Note: the PDK is modified. The flow below ran on ASAP7 with modified .lib files, in which the cells' delays, pin capacitances and power were randomly rescaled. The results are therefore not those of the original ASAP7. The other PDK files (.lef, .gds, wire RC) are unchanged.

<file path="src/rtl/uart_rx_fifo.sv">
// UART receiver with 2-flop synchronized RX, runtime parity/stop selection, sticky error flags and FWFT FIFO.
// Optional break detection is enabled by defining UART_RX_BREAK_DETECT_EN.
`timescale 1ns/1ps
module uart_rx_fifo #(
  parameter int CLOCKS_PER_BIT  = 434,
  parameter int DATA_BITS       = 8,
  parameter int FIFO_DEPTH      = 4,
  parameter int CLOCK_CTR_WIDTH = 32
) (
  input  logic                        clk,
  input  logic                        rst,
  input  logic                        serial_data_in,
  input  logic [1:0]                  parity_type,
  input  logic                        stop_bits,
  input  logic                        rd_en,
  input  logic                        clr_err,
  output logic [DATA_BITS-1:0]        rd_data,
  output logic                        empty,
  output logic                        full,
  output logic [$clog2(FIFO_DEPTH):0] count,
  output logic                        parity_error,
  output logic                        framing_error,
  output logic                        overrun,
  output logic                        break_detected,
  output logic [1:0]                  parity_leds
);
  localparam int AW = $clog2(FIFO_DEPTH);
  localparam int BW = $clog2(DATA_BITS + 1);
  localparam logic [CLOCK_CTR_WIDTH-1:0] CTR_HALF = CLOCK_CTR_WIDTH'(CLOCKS_PER_BIT / 2 - 1);
  localparam logic [CLOCK_CTR_WIDTH-1:0] CTR_FULL = CLOCK_CTR_WIDTH'(CLOCKS_PER_BIT - 1);
  localparam logic [BW-1:0]              LAST_BIT = BW'(DATA_BITS - 1);
  localparam logic [AW:0]                DEPTH_CNT = (AW+1)'(FIFO_DEPTH);
`ifdef UART_RX_BREAK_DETECT_EN
  localparam bit BRK_EN = 1'b1;
`else
  localparam bit BRK_EN = 1'b0;
`endif

  typedef enum logic [2:0] {IDLE, START, DATA, PARITY, STOP1, STOP2} state_t;
  state_t state, state_nxt;

  logic                       rx_meta, rx_sync, rx_prev;
  logic [CLOCK_CTR_WIDTH-1:0] ctr;
  logic [BW-1:0]              bit_idx;
  logic [DATA_BITS-1:0]       shreg;
  logic                       par_en, par_odd, two_stop, par_bad, frm_bad, par_zero, brk_wait;
  logic                       tick, start_edge, frame_end, brk_now, stop_bad;
  logic                       evt_good, evt_par, evt_frm, evt_brk;
  logic [DATA_BITS-1:0]       mem [FIFO_DEPTH];
  logic [AW-1:0]              wr_ptr, rd_ptr;
  logic                       push, pop;

  always_comb begin
    state_nxt  = state;
    frame_end  = 1'b0;
    tick       = (ctr == '0);
    start_edge = rx_prev & ~rx_sync;
    stop_bad   = ~rx_sync | frm_bad;
    // A break is an all-zero frame up to and including the first stop sample
    brk_now    = BRK_EN && (state == STOP1) && tick && !rx_sync && (shreg == '0) && par_zero;
    case (state)
      IDLE:   if (start_edge && !brk_wait) state_nxt = START;
      START:  if (tick) state_nxt = rx_sync ? IDLE : DATA;
      DATA:   if (tick && bit_idx == LAST_BIT) state_nxt = par_en ? PARITY : STOP1;
      PARITY: if (tick) state_nxt = STOP1;
      STOP1:  if (tick) begin
                if (two_stop && !brk_now) begin
                  state_nxt = STOP2;
                end else begin
                  state_nxt = IDLE;
                  frame_end = 1'b1;
                end
              end
      STOP2:  if (tick) begin
                state_nxt = IDLE;
                frame_end = 1'b1;
              end
      default: state_nxt = IDLE;
    endcase
  end

  // Receive control: synchronizer, bit timing, frame status and end-of-frame events
  always_ff @(posedge clk or negedge rst) begin
    if (!rst) begin
      rx_meta  <= 1'b1;
      rx_sync  <= 1'b1;
      rx_prev  <= 1'b1;
      state    <= IDLE;
      ctr      <= '0;
      bit_idx  <= '0;
      par_en   <= 1'b0;
      par_odd  <= 1'b0;
      two_stop <= 1'b0;
      par_bad  <= 1'b0;
      frm_bad  <= 1'b0;
      par_zero <= 1'b1;
      brk_wait <= 1'b0;
      evt_good <= 1'b0;
      evt_par  <= 1'b0;
      evt_frm  <= 1'b0;
      evt_brk  <= 1'b0;
    end else begin
      rx_meta  <= serial_data_in;
      rx_sync  <= rx_meta;
      rx_prev  <= rx_sync;
      state    <= state_nxt;
      evt_good <= 1'b0;
      evt_par  <= 1'b0;
      evt_frm  <= 1'b0;
      evt_brk  <= 1'b0;
      if (state == IDLE) begin
        if (brk_wait) begin
          // after a break the line must stay high for a full bit before a new start
          if (!rx_sync)  ctr <= CTR_FULL;
          else if (tick) brk_wait <= 1'b0;
          else           ctr <= ctr - 1'b1;
        end else if (start_edge) begin
          ctr      <= CTR_HALF;
          bit_idx  <= '0;
          par_en   <= (parity_type == 2'd1) || (parity_type == 2'd2);
          par_odd  <= (parity_type == 2'd1);
          two_stop <= stop_bits;
          par_bad  <= 1'b0;
          frm_bad  <= 1'b0;
          par_zero <= 1'b1;
        end
      end else if (tick) begin
        ctr <= CTR_FULL;
        if (state == DATA) bit_idx <= bit_idx + 1'b1;
        if (state == PARITY) begin
          par_bad  <= ^{shreg, rx_sync} ^ par_odd;
          par_zero <= ~rx_sync;
        end
        if (state == STOP1) frm_bad <= ~rx_sync;
        if (frame_end) begin
          evt_brk  <= brk_now;
          evt_par  <= par_bad & ~brk_now;
          evt_frm  <= stop_bad & ~brk_now;
          evt_good <= ~par_bad & ~stop_bad & ~brk_now;
          brk_wait <= brk_now;
        end
      end else begin
        ctr <= ctr - 1'b1;
      end
    end
  end

  always_ff @(posedge clk) begin
    if (state == DATA && tick) shreg <= {rx_sync, shreg[DATA_BITS-1:1]};
    if (push) mem[wr_ptr] <= shreg;
  end

  assign empty   = (count == '0);
  assign full    = (count == DEPTH_CNT);
  assign pop     = rd_en & ~empty;
  assign push    = evt_good & (~full | pop);
  assign rd_data = empty ? '0 : mem[rd_ptr];

  // FIFO bookkeeping, sticky flags and parity LEDs
  always_ff @(posedge clk or negedge rst) begin
    if (!rst) begin
      wr_ptr         <= '0;
      rd_ptr         <= '0;
      count          <= '0;
      parity_error   <= 1'b0;
      framing_error  <= 1'b0;
      overrun        <= 1'b0;
      break_detected <= 1'b0;
      parity_leds    <= 2'b00;
    end else begin
      if (push) wr_ptr <= wr_ptr + 1'b1;
      if (pop)  rd_ptr <= rd_ptr + 1'b1;
      if (push && !pop)      count <= count + 1'b1;
      else if (pop && !push) count <= count - 1'b1;
      parity_error   <= evt_par | (parity_error & ~clr_err);
      framing_error  <= evt_frm | (framing_error & ~clr_err);
      overrun        <= (evt_good & full & ~rd_en) | (overrun & ~clr_err);
      break_detected <= evt_brk | (break_detected & ~clr_err);
      if (evt_par)   parity_leds <= 2'b10;
      else if (push) parity_leds <= {1'b0, par_en};
    end
  end
endmodule

</file>
<file path="config.mk">
export PLATFORM = asap7
export DESIGN_NAME = uart_rx_fifo
export DESIGN_NICKNAME = d
export VERILOG_FILES = /design/src/rtl/uart_rx_fifo.sv
export SDC_FILE = /design/constraint.sdc
export NUM_CORES = 1
export LEC_CHECK = 0
export BUFFER_PORTS_ARGS = -buffer_cell BUFx2_ASAP7_75t_R
export CAP_MARGIN = 0
export CORE_MARGIN = 2
export CORE_UTILIZATION = 50
export CORNER = TC
export DETAILED_ROUTE_END_ITERATION = 10
export HOLD_SLACK_MARGIN = 12.0
export PLACE_DENSITY_LB_ADDON = 0.12
export SYNTH_ARGS = -nofsm -noshare
export SYNTH_HDL_FRONTEND = slang
export SYNTH_SLANG_ARGS = --single-unit
export TC_NLDM_LIB_FILES = /design/modified/asap7sc7p5t_AO_RVT_TT_nldm_211120.lib /design/modified/asap7sc7p5t_INVBUF_RVT_TT_nldm_220122.lib /design/modified/asap7sc7p5t_OA_RVT_TT_nldm_211120.lib /design/modified/asap7sc7p5t_SIMPLE_RVT_TT_nldm_211120.lib /design/modified/asap7sc7p5t_SEQ_RVT_TT_nldm_220123.lib
</file>
<file path="constraint.sdc">
# times in ps, capacitances in fF
create_clock -name clk -period 540 [get_ports clk]
set_input_delay 108 -clock clk [delete_from_list [all_inputs] [get_ports clk]]
set_output_delay 108 -clock clk [all_outputs]
set_load 0.5 [all_outputs]
</file>
<file path="asap7_excerpts/config.mk">
# From asap7/config.mk (excerpt)
# The design's config.mk overrides what is set with ?=.
export DONT_USE_CELLS          = *x1p*_ASAP7* *xp*_ASAP7*
export DONT_USE_CELLS          += SDF* ICG*
export IO_PLACER_H             ?= M4
export IO_PLACER_V             ?= M5
export PLACE_DENSITY ?= 0.60
export MIN_ROUTING_LAYER       ?= M2
export MIN_CLK_ROUTING_LAYER   ?= M4
export MAX_ROUTING_LAYER       ?= M7
</file>
<file path="asap7_excerpts/tech.lef">
# From asap7/lef/asap7_tech_1x_201209.lef (excerpt)
LAYER M1
  TYPE ROUTING ;
  DIRECTION VERTICAL ;
  PITCH 0.036 ;
  WIDTH 0.018 ;
END M1
LAYER M2
  TYPE ROUTING ;
  DIRECTION HORIZONTAL ;
  WIDTH 0.018 ;
  PITCH 0.045 0.036 ;
END M2
LAYER M3
  TYPE ROUTING ;
  DIRECTION VERTICAL ;
  PITCH 0.036 ;
  WIDTH 0.018 ;
END M3
LAYER M4
  TYPE ROUTING ;
  DIRECTION HORIZONTAL ;
  PITCH 0.048 ;
  WIDTH 0.024 ;
END M4
LAYER M5
  TYPE ROUTING ;
  DIRECTION VERTICAL ;
  PITCH 0.048 ;
  WIDTH 0.024 ;
END M5
LAYER M6
  TYPE ROUTING ;
  DIRECTION HORIZONTAL ;
  PITCH 0.064 ;
  WIDTH 0.032 ;
END M6
LAYER M7
  TYPE ROUTING ;
  DIRECTION VERTICAL ;
  PITCH 0.064 ;
  WIDTH 0.032 ;
  TYPE ROUTING ;
  DIRECTION VERTICAL ;
END M7
# From asap7/lef/asap7sc7p5t_28_R_1x_220121a.lef (excerpt)
SITE asap7sc7p5t
  CLASS CORE ;
  SIZE 0.054 BY 0.270 ;
END asap7sc7p5t
</file>
<file path="asap7_excerpts/setRC.tcl">
# From asap7/setRC.tcl (excerpt)
# kohm/um and fF/um, for estimates until the routed wires are extracted.
set_layer_rc -layer M2 -resistance 4.62311E-02 -capacitance 1.84542E-01
set_layer_rc -layer M3 -resistance 3.63251E-02 -capacitance 1.53955E-01
set_layer_rc -layer M4 -resistance 2.03083E-02 -capacitance 1.89434E-01
set_layer_rc -layer M5 -resistance 1.93005E-02 -capacitance 1.71593E-01
set_layer_rc -layer M6 -resistance 1.18619E-02 -capacitance 1.76146E-01
set_layer_rc -layer M7 -resistance 1.25311E-02 -capacitance 1.47030E-01
set_wire_rc -signal -resistance 3.23151E-02 -capacitance 1.73323E-01
set_wire_rc -clock -resistance 5.13971E-02 -capacitance 1.44549E-01
</file>
<file path="asap7_excerpts/modified/cells.lib">
/* modified .lib: these are not the original PDK's values */
/* Excerpt of the modified library that the flow read. It holds, for a selection of cell families,
   the type with the most total area after synthesis (run 1). Some cells of the worst setup path
   after synthesis (run 1) are included. Delay tables are given for some arcs of that path, cut to
   the rows and columns near its slews and loads. Of an arc's conditions, only those that set its
   delay on the path are kept. The other tables are samples, cut to their first index points. All
   files have the units and conditions of the first. Everything else is left out. */
/* /design/modified/asap7sc7p5t_AO_RVT_TT_nldm_211120.lib (modified) */
library (asap7sc7p5t_AO_RVT_TT_nldm_211120) {
  delay_model : table_lookup;
  capacitive_load_unit (1,ff);
  leakage_power_unit : "1pW";
  time_unit : "1ps";
  voltage_unit : "1V";
  nom_voltage : 0.7;
  lu_table_template (delay_template_7x7_x1) {
    variable_1 : input_net_transition;
    variable_2 : total_output_net_capacitance;
  }
  cell (AO32x1_ASAP7_75t_R) {
    area : 0.11664;
    pin (Y) {
      direction : output;
      function : "(A1 * A2 * A3) + (B1 * B2)";
      timing () {
        related_pin : "A3";
        timing_sense : positive_unate;
        timing_type : combinational;
        when : "(A1 * A2 * B1 * !B2)";
        cell_rise (delay_template_7x7_x1) {
          index_1 ("20, 40");
          index_2 ("0.72, 1.44");
          values ( \
            "32.7638, 37.5333", \
            "36.5745, 41.3946" \
          );
        }
      }
    }
    pin (A1) {
      direction : input;
      capacitance : 0.371775;
    }
    pin (A2) {
      direction : input;
      capacitance : 0.308485;
    }
    pin (A3) {
      direction : input;
      capacitance : 0.344342;
    }
    pin (B1) {
      direction : input;
      capacitance : 0.327858;
    }
    pin (B2) {
      direction : input;
      capacitance : 0.296838;
    }
  }
  cell (AOI21x1_ASAP7_75t_R) {
    area : 0.11664;
    leakage_power () {
      value : 149.812;
    }
    pin (Y) {
      direction : output;
      function : "(!A1 * !B) + (!A2 * !B)";
    }
    pin (A1) {
      direction : input;
      capacitance : 0.823265;
    }
    pin (A2) {
      direction : input;
      capacitance : 0.712834;
    }
    pin (B) {
      direction : input;
      capacitance : 0.839434;
    }
  }
  cell (AOI22x1_ASAP7_75t_R) {
    area : 0.1458;
    pin (Y) {
      direction : output;
      function : "(!A1 * !B1) + (!A1 * !B2) + (!A2 * !B1) + (!A2 * !B2)";
      timing () {
        related_pin : "B1";
        timing_sense : negative_unate;
        timing_type : combinational;
        when : "(!A1 * !A2 * B2)";
        cell_fall (delay_template_7x7_x1) {
          index_1 ("10, 20");
          index_2 ("1.44, 2.88, 5.76");
          values ( \
            "15.945, 21.2192, 31.6865", \
            "18.8568, 24.3079, 34.6953" \
          );
        }
      }
    }
    pin (A1) {
      direction : input;
      capacitance : 0.792725;
    }
    pin (A2) {
      direction : input;
      capacitance : 0.892048;
    }
    pin (B1) {
      direction : input;
      capacitance : 0.723317;
    }
    pin (B2) {
      direction : input;
      capacitance : 0.829799;
    }
  }
}
/* /design/modified/asap7sc7p5t_INVBUF_RVT_TT_nldm_220122.lib (modified) */
library (asap7sc7p5t_INVBUF_RVT_TT_nldm_211120) {
  lu_table_template (delay_template_7x7_x1) {
    variable_1 : input_net_transition;
    variable_2 : total_output_net_capacitance;
  }
  cell (BUFx2_ASAP7_75t_R) {
    area : 0.0729;
    leakage_power () {
      value : 98.2267;
    }
    pin (Y) {
      direction : output;
      function : "A";
      timing () {
        related_pin : "A";
        timing_sense : positive_unate;
        timing_type : combinational;
        cell_rise (delay_template_7x7_x1) {
          index_1 ("10, 20, 40");
          index_2 ("1.44, 2.88, 5.76");
          values ( \
            "23.4834, 27.5569, 35.1923", \
            "27.5375, 31.6386, 39.1035", \
            "34.2601, 38.4896, 46.0324" \
          );
        }
      }
    }
    pin (A) {
      direction : input;
      capacitance : 0.507565;
    }
  }
  cell (INVx1_ASAP7_75t_R) {
    area : 0.04374;
    leakage_power () {
      value : 55.2515;
    }
    pin (Y) {
      direction : output;
      function : "!A";
      timing () {
        related_pin : "A";
        timing_sense : negative_unate;
        timing_type : combinational;
        cell_rise (delay_template_7x7_x1) {
          index_1 ("5, 10");
          index_2 ("0.72, 1.44");
          values ( \
            "10.0154, 14.2698", \
            "12.6141, 16.8431" \
          );
        }
      }
    }
    pin (A) {
      direction : input;
      capacitance : 0.638526;
    }
  }
}
/* /design/modified/asap7sc7p5t_OA_RVT_TT_nldm_211120.lib (modified) */
library (asap7sc7p5t_OA_RVT_TT_nldm_211120) {
  lu_table_template (delay_template_7x7_x1) {
    variable_1 : input_net_transition;
    variable_2 : total_output_net_capacitance;
  }
  power_lut_template (power_template_7x7_x1) {
    variable_1 : input_transition_time;
    variable_2 : total_output_net_capacitance;
  }
  cell (OA21x2_ASAP7_75t_R) {
    area : 0.10206;
    leakage_power () {
      value : 128.032;
    }
    pin (Y) {
      direction : output;
      function : "(A1 * B) + (A2 * B)";
      timing () {
        related_pin : "A1";
        timing_sense : positive_unate;
        timing_type : combinational;
        cell_rise (delay_template_7x7_x1) {
          index_1 ("5, 10");
          index_2 ("1.44, 2.88");
          values ( \
            "29.2385, 34.3507", \
            "31.3467, 36.4554" \
          );
        }
      }
      internal_power () {
        related_pin : "B";
        when : "(!A1 * A2)";
        rise_power (power_template_7x7_x1) {
          index_1 ("5, 10");
          index_2 ("1.44, 2.88");
          values ( \
            "0.16305, 0.17093", \
            "0.159574, 0.167216" \
          );
        }
      }
    }
    pin (A1) {
      direction : input;
      capacitance : 0.576871;
    }
    pin (A2) {
      direction : input;
      capacitance : 0.608287;
    }
    pin (B) {
      direction : input;
      capacitance : 0.59556;
    }
  }
}
/* /design/modified/asap7sc7p5t_SIMPLE_RVT_TT_nldm_211120.lib (modified) */
library (asap7sc7p5t_SIMPLE_RVT_TT_nldm_211120) {
  lu_table_template (delay_template_7x7_x1) {
    variable_1 : input_net_transition;
    variable_2 : total_output_net_capacitance;
  }
  power_lut_template (power_template_7x7_x1) {
    variable_1 : input_transition_time;
    variable_2 : total_output_net_capacitance;
  }
  cell (AND3x1_ASAP7_75t_R) {
    area : 0.08748;
    leakage_power () {
      value : 69.5244;
    }
    pin (Y) {
      direction : output;
      function : "(A * B * C)";
    }
    pin (A) {
      direction : input;
      capacitance : 0.471804;
    }
    pin (B) {
      direction : input;
      capacitance : 0.442412;
    }
    pin (C) {
      direction : input;
      capacitance : 0.441832;
    }
  }
  cell (AND4x2_ASAP7_75t_R) {
    area : 0.11664;
    pin (Y) {
      direction : output;
      function : "(A * B * C * D)";
      timing () {
        related_pin : "D";
        timing_sense : positive_unate;
        timing_type : combinational;
        cell_rise (delay_template_7x7_x1) {
          index_1 ("10, 20, 40, 80");
          index_2 ("2.88, 5.76");
          values ( \
            "43.1876, 51.1603", \
            "44.841, 52.8176", \
            "47.6993, 55.6716", \
            "52.3179, 60.4485" \
          );
        }
      }
    }
    pin (A) {
      direction : input;
      capacitance : 0.475282;
    }
    pin (B) {
      direction : input;
      capacitance : 0.440924;
    }
    pin (C) {
      direction : input;
      capacitance : 0.438946;
    }
    pin (D) {
      direction : input;
      capacitance : 0.452653;
    }
  }
  cell (AND5x1_ASAP7_75t_R) {
    area : 0.11664;
    pin (Y) {
      direction : output;
      function : "(A * B * C * D * E)";
      timing () {
        related_pin : "A";
        timing_sense : positive_unate;
        timing_type : combinational;
        cell_rise (delay_template_7x7_x1) {
          index_1 ("20, 40, 80");
          index_2 ("5.76, 11.52");
          values ( \
            "60.8209, 85.3144", \
            "66.3733, 90.8834", \
            "74.8696, 99.5073" \
          );
        }
      }
    }
    pin (A) {
      direction : input;
      capacitance : 0.412363;
    }
    pin (B) {
      direction : input;
      capacitance : 0.37413;
    }
    pin (C) {
      direction : input;
      capacitance : 0.373387;
    }
    pin (D) {
      direction : input;
      capacitance : 0.374538;
    }
    pin (E) {
      direction : input;
      capacitance : 0.404019;
    }
  }
  cell (NAND2x1_ASAP7_75t_R) {
    area : 0.08748;
    leakage_power () {
      value : 104.921;
    }
    pin (Y) {
      direction : output;
      function : "(!A) + (!B)";
      timing () {
        related_pin : "B";
        timing_sense : negative_unate;
        timing_type : combinational;
        cell_rise (delay_template_7x7_x1) {
          index_1 ("10, 20, 40, 80");
          index_2 ("1.44, 2.88");
          values ( \
            "16.4608, 23.8029", \
            "20.9749, 28.3144", \
            "28.1404, 37.3577", \
            "38.3706, 50.8575" \
          );
        }
      }
      internal_power () {
        related_pin : "B";
        rise_power (power_template_7x7_x1) {
          index_1 ("5, 10, 20");
          index_2 ("0.72, 1.44");
          values ( \
            "0.190017, 0.197576", \
            "0.182542, 0.188464", \
            "0.175147, 0.179653" \
          );
        }
      }
    }
    pin (A) {
      direction : input;
      capacitance : 0.92087;
    }
    pin (B) {
      direction : input;
      capacitance : 0.921008;
    }
  }
  cell (NOR2x1_ASAP7_75t_R) {
    area : 0.08748;
    leakage_power () {
      value : 97.6547;
    }
    pin (Y) {
      direction : output;
      function : "(!A * !B)";
      timing () {
        related_pin : "A";
        timing_sense : negative_unate;
        timing_type : combinational;
        cell_rise (delay_template_7x7_x1) {
          index_1 ("5, 10, 20");
          index_2 ("0.72, 1.44, 2.88");
          values ( \
            "14.434, 18.7974, 27.3933", \
            "16.7724, 21.1703, 29.8108", \
            "20.4852, 25.3788, 34.0658" \
          );
        }
      }
    }
    pin (A) {
      direction : input;
      capacitance : 0.781061;
    }
    pin (B) {
      direction : input;
      capacitance : 0.7934;
    }
  }
  cell (OR3x1_ASAP7_75t_R) {
    area : 0.08748;
    leakage_power () {
      value : 96.8108;
    }
    pin (Y) {
      direction : output;
      function : "(A) + (B) + (C)";
      timing () {
        related_pin : "A";
        timing_sense : positive_unate;
        timing_type : combinational;
        cell_rise (delay_template_7x7_x1) {
          index_1 ("5, 10");
          index_2 ("0.72, 1.44, 2.88");
          values ( \
            "18.8927, 23.2383, 31.4966", \
            "21.2722, 25.6096, 33.8809" \
          );
        }
      }
    }
    pin (A) {
      direction : input;
      capacitance : 0.66249;
    }
    pin (B) {
      direction : input;
      capacitance : 0.619429;
    }
    pin (C) {
      direction : input;
      capacitance : 0.61975;
    }
  }
  cell (TIEHIx1_ASAP7_75t_R) {
    area : 0.04374;
    leakage_power () {
      value : 0.824223;
    }
    pin (H) {
      direction : output;
      function : "1";
    }
  }
  cell (XNOR2x2_ASAP7_75t_R) {
    area : 0.16038;
    leakage_power () {
      value : 260.191;
    }
    pin (Y) {
      direction : output;
      function : "(A * B) + (!A * !B)";
      timing () {
        related_pin : "A";
        timing_sense : positive_unate;
        timing_type : combinational;
        when : "B";
        cell_rise (delay_template_7x7_x1) {
          index_1 ("5, 10");
          index_2 ("1.44, 2.88, 5.76");
          values ( \
            "33.7396, 39.4337, 49.2121", \
            "35.5185, 41.2118, 50.9922" \
          );
        }
      }
    }
    pin (A) {
      direction : input;
      capacitance : 0.855936;
    }
    pin (B) {
      direction : input;
      capacitance : 0.827506;
    }
  }
}
/* /design/modified/asap7sc7p5t_SEQ_RVT_TT_nldm_220123.lib (modified) */
library (asap7sc7p5t_SEQ_RVT_TT_nldm_220123) {
  lu_table_template (delay_template_7x7) {
    variable_1 : input_net_transition;
    variable_2 : total_output_net_capacitance;
  }
  power_lut_template (passive_power_template_7x1) {
    variable_1 : input_transition_time;
  }
  cell (DFFASRHQNx1_ASAP7_75t_R) {
    area : 0.37908;
    leakage_power () {
      value : 282.784;
    }
    pin (QN) {
      direction : output;
      function : "IQN";
      timing () {
        related_pin : "CLK";
        timing_sense : non_unate;
        timing_type : rising_edge;
        cell_rise (delay_template_7x7) {
          index_1 ("5, 10");
          index_2 ("2.88, 5.76");
          values ( \
            "59.8015, 72.78", \
            "61.392, 74.3713" \
          );
        }
      }
    }
    pin (CLK) {
      direction : input;
      capacitance : 0.486044;
      internal_power () {
        when : "(!D * !RESETN * !SETN * !QN)";
        rise_power (passive_power_template_7x1) {
          index_1 ("5, 10");
          values ( \
            "0.259004, 0.256185" \
          );
        }
      }
    }
    pin (D) {
      direction : input;
      capacitance : 0.589763;
    }
    pin (RESETN) {
      direction : input;
      capacitance : 0.776779;
    }
    pin (SETN) {
      direction : input;
      capacitance : 1.13342;
    }
    ff (IQN,IQNN) {
      clear : "!SETN";
      clocked_on : "CLK";
      next_state : "!D";
      preset : "!RESETN";
    }
  }
}
</file>
The following results are with the modified .lib, not the original.
== The excerpt's cells in the synthesized netlist (run 1) ==
{| class="wikitable"
|+ Instances and area
! cell !! number !! area (µm²)
|-
| DFFASRHQNx1 || 64 || 24.261
|-
| NAND2x1 || 57 || 4.986
|-
| OA21x2 || 42 || 4.287
|-
| AOI21x1 || 36 || 4.199
|-
| AND3x1 || 43 || 3.762
|-
| XNOR2x2 || 19 || 3.047
|-
| BUFx2 || 36 || 2.624
|-
| INVx1 || 60 || 2.624
|-
| OR3x1 || 12 || 1.050
|-
| AND5x1 || 7 || 0.816
|-
| NOR2x1 || 9 || 0.787
|-
| AO32x1 || 6 || 0.700
|-
| AOI22x1 || 3 || 0.437
|-
| AND4x2 || 1 || 0.117
|-
| TIEHIx1 || 1 || 0.044
|-
| types not in the excerpt (25) || 188 || 28.460
|-
| all cells || 584 || 82.202
|}

== Slew, load and delay along the worst setup path after synthesis (run 1) ==
No wires, ideal clock.

* Kind: register to register
* Launch clock arrival: 0.0 ps

{| class="wikitable"
|+ Arcs
! cell !! pins !! edges !! input slew (ps) !! load (fF) !! arc delay (ps)
|-
| DFFASRHQNx1 || CLK -> QN || rise -> rise || 0.0 || 4.04 || 63.4
|-
| AND5x1 || A -> Y || rise -> rise || 45.0 || 3.10 || 56.1
|-
| AND4x2 || D -> Y || rise -> rise || 38.5 || 3.97 || 50.5
|-
| AND5x2 || E -> Y || rise -> rise || 29.4 || 3.72 || 51.5
|-
| BUFx6f || A -> Y || rise -> rise || 27.7 || 6.27 || 30.3
|-
| AOI22x1 || B1 -> Y || rise -> fall || 17.3 || 2.40 || 21.7
|-
| NAND2x1 || B -> Y || fall -> rise || 35.4 || 1.77 || 28.5
|-
| AO32x1 || A3 -> Y || rise -> rise || 38.0 || 0.51 || 34.8
|-
| BUFx2 || A -> Y || rise -> rise || 16.7 || 0.59 || 23.8
|}

* Data arrival time: 360.5 ps
* Data required time: 522.6 ps
* Setup slack: 162.2 ps

The following results are with the modified .lib, not the original.
==> flow_summary.yaml, run 1 <==
sta:
  final.min_clock_period_ps: 493
  rsz0062_at_grt: "no"
  setup_viol_count_final: 0
  timing.final.crit_share: 0.913
  tns_ps: 0
  worst_slew_pin_slew_ps: 197
  max-slew-margin-rel: 0.385
  clock-skew-final_ps: 7.47
  hold_viol_final: 0
  max_freq_mhz: 2030
  slew_violations: 0
final_layout:
  fillers: 844
  area_growth_pct: 6.97
  layout-drive-gt1-share: 0.283
  nets: 653
  ff_latch_area_sq_um: 35.9
  num_antenna_cells: 0
  multi_input_area_sq_um: 39.7
  stdcell_count: 742
  mostFrequentLayoutCells: "DFFASRHQNx1 (64), TIEHIx1 (64), INVx1 (61)"
logic_synthesis:
  ys_seq_area_frac: 0.437
  ys.flop_type: "DFFASRHQNx1"
  synthArstFlopShare: 0.615
  yosysUniqueCellTypes: 40
  ys_ff_latch: 104
  syn_inst: 584
  ys_top_cells_by_area: "DFFASRHQNx1 (30%), DFFHQNx1 (14%), NAND2x1 (6.1%)"
  yosysWarnings: 1
  synth_area_sq_um: 82.2
  yosys.area.top_type: "DFFASRHQNx1"
  synth_top_cell_area_share: 0.295
  syn_area_per_cell_sq_um: 0.141
pwr:
  clkPwrFrac: 0.179
  seq_power_share: 0.415
  ir_drop_v: 0.00227
  power_density_nw_per_um2: 8270
  swShare: 0.377
  p_switching_mw: 0.275
  p_leak_nw: 65.2
  p_int_mw: 0.453
  combPwrFrac: 0.405
critical_path:
  required_ps: 432
  r2r_setup_slack_ps: 129
  cp-end-kind: "primary output"
  critical_path_arrival_ps: 385
  worstSetupPathType: "flop to primary output"
  cp_max_fo: 10
  start_kind: "flop"
global_route:
  grt_pass1_wl_mm: 2.36
  overflow: 0
  grt_use_total: 0.0624
  grt_max_degree: 34
  first_global_vias: 4814
job:
  drv_cap: 0
clock_tree:
  cts_resized: 0
  cts_buffer_depth: 2
  htree_levels: 3
  postCtsHoldBufs: 0
  cts_post_setup_buffers_inserted: 0
  tritoncts: "built"
  clk_latency_ps: 86
  clockRootBuffer: "BUFx4"
  clk_pin_slew_worst_paths_ps: 40
  cts_made_buffers: 9
  clock_sinks: 104
floorplanning:
  chipWidth_um: 16.8
  io-pin-count: 27
  initial_core_util: 0.519
  die_area_sq_um: 283
  dieHeight_um: 16.8
  num_rows: 46
  coreArea_sq_um: 158
detailed_routing:
  routed_wl_mm: 1.45
  drc: 0
  wl_m2_um: 624
  dr.pass1.iters: 3
  viasPerCell: 7.16
  routedWlPerCell_um: 1.95
  vias: 5312
  m3_length_um: 713
  dr.first_iter.drc_count: 153
  wl_m4_um: 86
  final_antenna_net_count: 0
place:
  io_buffers: 26
  placedCellCount: 726
  gp_congestion: 0.585
  dpl.hpwl_mm: 1.05
hold_path:
  hp-class: "input port to flop"
status:
  status: "finished, final reports clean"
worst max-delay path: stages, from the launching register on:
cell         delay [ps]
DFFASRHQNx1          88
INVx1                65
OA211x2              86
OA21x2               37
BUFx2                25
state kept, by name, summed over array words and instances, names as in the netlist, 3 cells and up:
name and flops:
count 3, state 3, shreg 8, bit_idx 4, ctr 32, mem 32
kinds of logic after synthesis:
kind of cell           Yosys count  synth area share
buffers and inverters          106            0.0796
XOR/XNOR                        26            0.0513
AO/OA/AOI/OAI                  153             0.208
AND/OR/NAND/NOR                194             0.223
other                            1          0.000532
flip-flops                     104             0.437
worst paths after layout:
kind	cells after the start	start	endpoint
worst max-delay path	4	rd_ptr[0]	rd_data[7]
worst min-delay path	1	serial_data_in	rx_meta
worst max register to register	6	ctr[0]	ctr[4]
worst min register to register	1	evt_frm	framing_error
max in group asynchronous	2	rst	bit_idx[1]
min in group asynchronous	1	rst	count[1]
through the flow:
step / hold slack (ps) / instance area [sq um] / power, mW / utilization / setup slack, ps
after floorplan: 47.6 / 85.0 / 0.600 / - / 162
after global placement: 48.2 / 86.2 / 0.598 / 0.545 / 136
after detailed placement: 49.4 / 86.2 / 0.602 / 0.545 / 132
after CTS: 19.0 / 87.9 / 0.728 / 0.556 / 42.7
after global routing: 15.5 / 87.9 / 0.754 / 0.556 / 29.8
final: 21.2 / 87.9 / 0.727 / 0.556 / 47.1
per-layer routing:
metal	share of wire	vias to the layer above	GRT usage
M1	-	2024	-
M2	0.43	3042	0.151
M3	0.49	222	0.122
M4	0.059	24	0.0141
M5	0.015	0	0.0162
M6	0	0	0
M7	0	-	0
layout make-up:
class | count | share of cell area
multi-input combinational | 373 | 0.451
sequential | 104 | 0.409
clock buffer | 11 | 0.0121
tap | 92 | 0.0305
tie | 64 | 0.0318
clock inverter | 5 | 0.00713
timing repair buffer | 32 | 0.0275
inverter | 61 | 0.0310
power groups by stage:
stage | Sequential [mW] | Clock, mW | Combinational [mW]
after floorplan | 0.296 | 0 | 0.304
after global placement | 0.308 | 0 | 0.290
after detailed placement | 0.309 | 0 | 0.293
after CTS | 0.302 | 0.133 | 0.294
after global routing | 0.306 | 0.139 | 0.309
final | 0.302 | 0.130 | 0.295
synth_stat cells (all sizes together) (2+ instances only):
master / count
DFFASRHQN: 64
INV: 61
NAND2: 59
BUF: 45
AND3: 43
OA21: 42
DFFHQN: 40
AND2: 37
AOI21: 36
XNOR2: 22
AO21: 21
OA211: 21
AND4: 15
OAI21: 13
OR3: 12
AND5: 9
NOR2: 9
AO32: 6
NAND3: 4
OR2: 4
XOR2: 4
AOI22: 3
OA22: 3
OAI22: 3
AO221: 2
Note: power is estimated with default switching activity, not from simulation.
==> inputs of run 2 (changes only) <==
==> constraint.sdc (replaced) <==
# times in ps, capacitances in fF
create_clock -name clk -period 476 [get_ports clk]
set_input_delay 95.2 -clock clk [delete_from_list [all_inputs] [get_ports clk]]
set_output_delay 95.2 -clock clk [all_outputs]
set_load 0.5 [all_outputs]
The following results are with the modified .lib, not the original.
==> run 2 against run 1 <==
  * Routed wire length fell by 0.69%
  * Count of clock-buffer cells in the layout is 1 higher
  * Power grew 18%
  * First-iteration DRC count grew 3.9%
  * Via count shrank 1.9%
  * Largest cell class unchanged
  * Core utilization grew 0.41 points
  * Cell count is 0.40% higher
  * Clock power rose by 35%
  * Global-route usage about the same
  * Setup slack got worse by 24 ps
==> flow_summary.yaml, run 2 (synthesis results as in run 1) <==
floorplanning:
  num_rows: 46
  dieHeight_um: 16.8
  die_area_sq_um: 283
  initial_core_util: 0.519
  chipWidth_um: 16.8
  io-pin-count: 27
  coreArea_sq_um: 158
final_layout:
  fin_area_sq_um: 88.6
  num_antenna_cells: 0
  nets: 656
  stdcell_count: 745
  fillers: 859
  area_growth_pct: 7.77
  mostFrequentLayoutCells: "DFFASRHQNx1 (64), TIEHIx1 (64), INVx1 (59)"
  largest_registers: "ctr: 32 flops, mem: 32 flops, shreg: 8 flops"
  layout-drive-gt1-share: 0.289
detailed_routing:
  viasPerCell: 6.99
  dr.pass1.iters: 3
  drc: 0
  routedWlPerCell_um: 1.93
  routed_wl_mm: 1.44
  dr.first_iter.drc_count: 159
  vias: 5209
  final_antenna_net_count: 0
critical_path:
  cp_max_fo: 10
  critical_path_arrival_ps: 358
  path_cells: "INVx2 > OA211x2 > OA21x2 > BUFx2"
  slowest_stage: "DFFASRHQNx1"
  startpoint: "rd_ptr[0]"
  worstSetupPathType: "flop to primary output"
  start_kind: "flop"
  critPathMaxStageDelay_ps: 89
  cp-end-kind: "primary output"
  r2r-start: "ctr[0]"
  required_ps: 381
sta:
  worst_slew_pin_slew_ps: 170
  setup_viol_count_final: 0
  fin_ws_ps: 22.9
  rsz0062_at_grt: "no"
  timing.final.crit_share: 0.952
  hold_viol_final: 0
  slew_violations: 0
  final.min_clock_period_ps: 453
  tns_ps: 0
  max-slew-margin-rel: 0.468
  max_freq_mhz: 2210
  clock-skew-final_ps: 6.64
clock_tree:
  clk_pin_slew_worst_paths_ps: 40
  clockRootBuffer: "BUFx4"
  cts_buffer_depth: 2
  clock_sinks: 104
  tritoncts: "built"
  htree_levels: 3
  cts_made_buffers: 9
  clk_latency_ps: 86
pwr:
  p_leak_nw: 65.9
  p_switching_mw: 0.317
  p_int_mw: 0.540
  combPwrFrac: 0.403
  clkPwrFrac: 0.204
  swShare: 0.370
  fin_total_pwr_mw: 0.858
  power_density_nw_per_um2: 9680
  seq_power_share: 0.393
  ir_drop_v: 0.00234
place:
  gp_congestion: 0.562
  placedCellCount: 728
  dpl.hpwl_mm: 1.06
  placed_area_sq_um: 86.4
  pre_cts_slack_ps: 52.1
  io_buffers: 26
global_route:
  grt_use_total: 0.0623
  grt_max_degree: 34
  grt_pass1_wl_mm: 2.34
  overflow: 0
  first_global_vias: 4706
status:
  status: "finished, final reports clean"
job:
  drv_cap: 0
hold_path:
  min_from: "serial_data_in"
  hp-class: "input port to flop"
## run 2: changes by cell type in the layout (fill, tap and decap cells not counted), sizes merged
cell	change
INV	-1
BUF	+4
## run 2: layer usage
| metal | up-vias | routed length, um | track usage |
|---|---|---|---|
| M2 | 2951 | 627 | 0.154 |
| M4 | 23 | 83 | 0.0128 |
| M6 | 0 | 0 | 0 |
| M3 | 204 | 702 | 0.120 |
| M1 | 2031 | - | - |
| M7 | - | 0 | 0 |
| M5 | 0 | 22 | 0.0153 |
## run 2: worst max-delay path, delay by kind of cell, from the launching register on
kind                   cells  cell delay (ps)
AOI/OAI and AO/OA          2              110
DFF                        1               89
buffers and inverters      2               70
## run 2: final cells by class
| class | instances | area [sq um] | area share |
|---|---|---|---|
| clock inverters | 4 | 0.642 | 0.00724 |
| repair buffers | 35 | 2.67 | 0.0301 |
| clock buffers | 12 | 1.44 | 0.0163 |
| tie cells | 64 | 2.80 | 0.0316 |
| multi-input cells | 373 | 39.7 | 0.448 |
| inverters | 61 | 2.74 | 0.0309 |
| flip-flops and latches | 104 | 35.9 | 0.406 |
| well taps | 92 | 2.68 | 0.0303 |
## run 2: power groups by stage
stage / Clock, mW / Sequential, mW / Combinational (mW)
2_1_floorplan: 0 / 0.336 / 0.345
3_3_place_gp: 0 / 0.345 / 0.341
4_1_cts: 0.178 / 0.337 / 0.345
3_5_place_dp: 0 / 0.346 / 0.343
5_1_grt: 0.186 / 0.342 / 0.362
6_report: 0.175 / 0.337 / 0.346
## run 2: path summary, 6_finish.rpt
path	slack [ps]	depth (start not counted)	to
setup / recovery	23	4	rd_data[7]
max in group asynchronous	316	2	bit_idx[2]
hold / removal	29	2	rx_meta
setup reg to reg	45	6	ctr[4]
hold reg to reg	46	1	framing_error
min in group asynchronous	40	1	count[0]
## run 2: stage by stage
step                utilization  hold slack [ps]
floorplan                     -             47.6
global placement          0.546             50.7
detailed placement        0.546             52.5
CTS                       0.560             26.9
global route              0.560             22.1
finish                    0.560             28.9
## run 2: what timing repair did
item                       4_1_cts  5_1_grt
resized for setup                1        0
hold endpoints to repair         1        0
setup endpoints to repair        8        0
setup buffers                    0        0
hold buffers                     1        0
==> inputs of run 3 (changes only) <==
--- a/config.mk
+++ b/config.mk
@@ -8,7 +8,7 @@
 export BUFFER_PORTS_ARGS = -buffer_cell BUFx2_ASAP7_75t_R
 export CAP_MARGIN = 0
 export CORE_MARGIN = 2
-export CORE_UTILIZATION = 50
+export CORE_UTILIZATION = 35
 export CORNER = TC
 export DETAILED_ROUTE_END_ITERATION = 10
 export HOLD_SLACK_MARGIN = 12.0
The following results are with the modified .lib, not the original.
==> run 3 against run 2 <==
  * Setup slack lost 0.37 ps
  * Flip-flop and latch count unchanged
  * Core utilization shrank 17 points
  * Critical path type unchanged
  * Die area increased by 32%
  * Worst hold slack got worse by 5.8 ps
  * Global-route usage is 1.2 points lower
  * Non-clock buffer count increased by 3
  * Sequential share of layout area down 0.59 points
  * Critical path depth grew 1
  * Fmax about the same
  * Count of clock-buffer cells in the layout decreased by 1
==> flow_summary.yaml, run 3 (synthesis results as in run 1) <==
status:
  status: "finished, final reports clean"
pwr:
  p_switching_mw: 0.325
  clkPwrFrac: 0.219
  p_leak_nw: 66.7
  ir_drop_v: 0.00327
  swShare: 0.370
  seq_power_share: 0.382
  power_density_nw_per_um2: 9770
  p_int_mw: 0.553
  combPwrFrac: 0.399
detailed_routing:
  wl_m2_um: 723
  drc: 0
  routedWlPerCell_um: 2.01
  wl_m4_um: 85
  top_layer_used: "M5"
  m3_length_um: 712
  final_antenna_net_count: 0
  viasPerCell: 6.78
  dr.pass1.iters: 4
  routed_wl_mm: 1.54
  dr.first_iter.drc_count: 159
  vias: 5210
critical_path:
  worstSetupPathType: "flop to primary output"
  cp-end-kind: "primary output"
  required_ps: 381
  critical_path_arrival_ps: 358
  start_kind: "flop"
  cp_max_fo: 33
floorplanning:
  initial_core_util: 0.357
  io-pin-count: 27
  chipWidth_um: 19.3
  dieHeight_um: 19.3
  die_area_sq_um: 373
  coreArea_sq_um: 230
  num_rows: 56
sta:
  hold_viol_final: 0
  max-slew-margin-rel: 0.528
  tns_ps: 0
  fin_ws_ps: 22.5
  slew_violations: 0
  worst_slew_pin_slew_ps: 151
  timing.final.crit_share: 0.953
  setup_viol_count_final: 0
  final.min_clock_period_ps: 454
  max_freq_mhz: 2210
  rsz0062_at_grt: "no"
  clock-skew-final_ps: 7.87
final_layout:
  num_antenna_cells: 0
  largest_registers: "ctr: 32 flops, mem: 32 flops, shreg: 8 flops"
  final_util: 0.390
  area_growth_pct: 9.37
  mostFrequentLayoutCells: "DFFASRHQNx1 (64), TIEHIx1 (64), INVx1 (59)"
  layout-drive-gt1-share: 0.293
  nets: 659
  fin_area_sq_um: 89.9
  stdcell_count: 768
clock_tree:
  clockRootBuffer: "BUFx4"
  clk_latency_ps: 88
  tritoncts: "built"
  cts_buffer_depth: 2
  clock_sinks: 104
  cts_made_buffers: 9
  clk_pin_slew_worst_paths_ps: 42
  htree_levels: 3
global_route:
  overflow: 0
  grt_pass1_wl_mm: 2.47
  grt_max_degree: 39
  first_global_vias: 4770
  grt_use_total: 0.0506
place:
  io_buffers: 26
  placed_area_sq_um: 87.0
  gp_congestion: 0.542
  dpl.hpwl_mm: 1.10
  pre_cts_slack_ps: 51.3
  placedCellCount: 747
hold_path:
  hp-class: "input port to async pin"
job:
  drv_cap: 0
-- run 3: layer usage --
layer,up-vias,track usage
M1,2037,-
M2,2988,0.128
M3,157,0.0941
M4,28,0.0138
M5,0,0.0114
M6,0,0
M7,-,0
-- run 3: repair_timing --
action                                  4_1_cts  5_1_grt
hold buffers                                  1        0
setup buffers                                 0        4
resized for setup                             1        0
endpoints found under the hold margin         1        0
cloned                                        0        0
endpoints found under the setup margin        8        8
-- run 3: metrics by stage --
stage | hold WS, ps | total power [mW]
floorplan | 47.6 | 0.680
global placement | 51.8 | 0.690
detailed placement | 52.4 | 0.692
CTS | 20.7 | 0.881
global route | 17.9 | 0.913
finish | 23.0 | 0.878
-- run 3: cell type report --
| type | count | area [sq um] |
|---|---|---|
| Fill cell | 1125 | 140 |
| Multi-Input combinational cell | 373 | 39.7 |
| Sequential cell | 104 | 35.9 |
| Tap cell | 112 | 3.27 |
| Timing Repair Buffer | 38 | 2.99 |
| Tie cell | 64 | 2.80 |
| Inverter | 61 | 2.74 |
| Clock buffer | 11 | 1.56 |
| Clock inverter | 5 | 0.933 |
-- run 3: final timing paths --
check | from | endpoint | slack [ps] | cells after the start
worst max-delay path | rd_ptr[1] | rd_data[5] | 22 | 5
worst min register to register | evt_frm | framing_error | 49 | 1
max in group asynchronous | rst | rx_meta | 329 | 2
worst max register to register | ctr[0] | ctr[4] | 47 | 6
min in group clk | serial_data_in | rx_meta | 27 | 2
worst min-delay path | rst | count[1] | 23 | 1
-- run 3: critical path, cell delays in order (launching register included) --
cell and delay (ps):
DFFASRHQNx1 57, BUFx3 65, NAND2x1 21, OA211x2 58, OA21x2 36, BUFx2 24
-- run 3: power by group through the flow --
stage | clock (mW) | combinational [mW] | sequential (mW)
floorplan | 0 | 0.345 | 0.336
global placement | 0 | 0.345 | 0.345
detailed placement | 0 | 0.345 | 0.346
CTS | 0.196 | 0.347 | 0.337
global route | 0.204 | 0.369 | 0.339
finish | 0.193 | 0.351 | 0.335
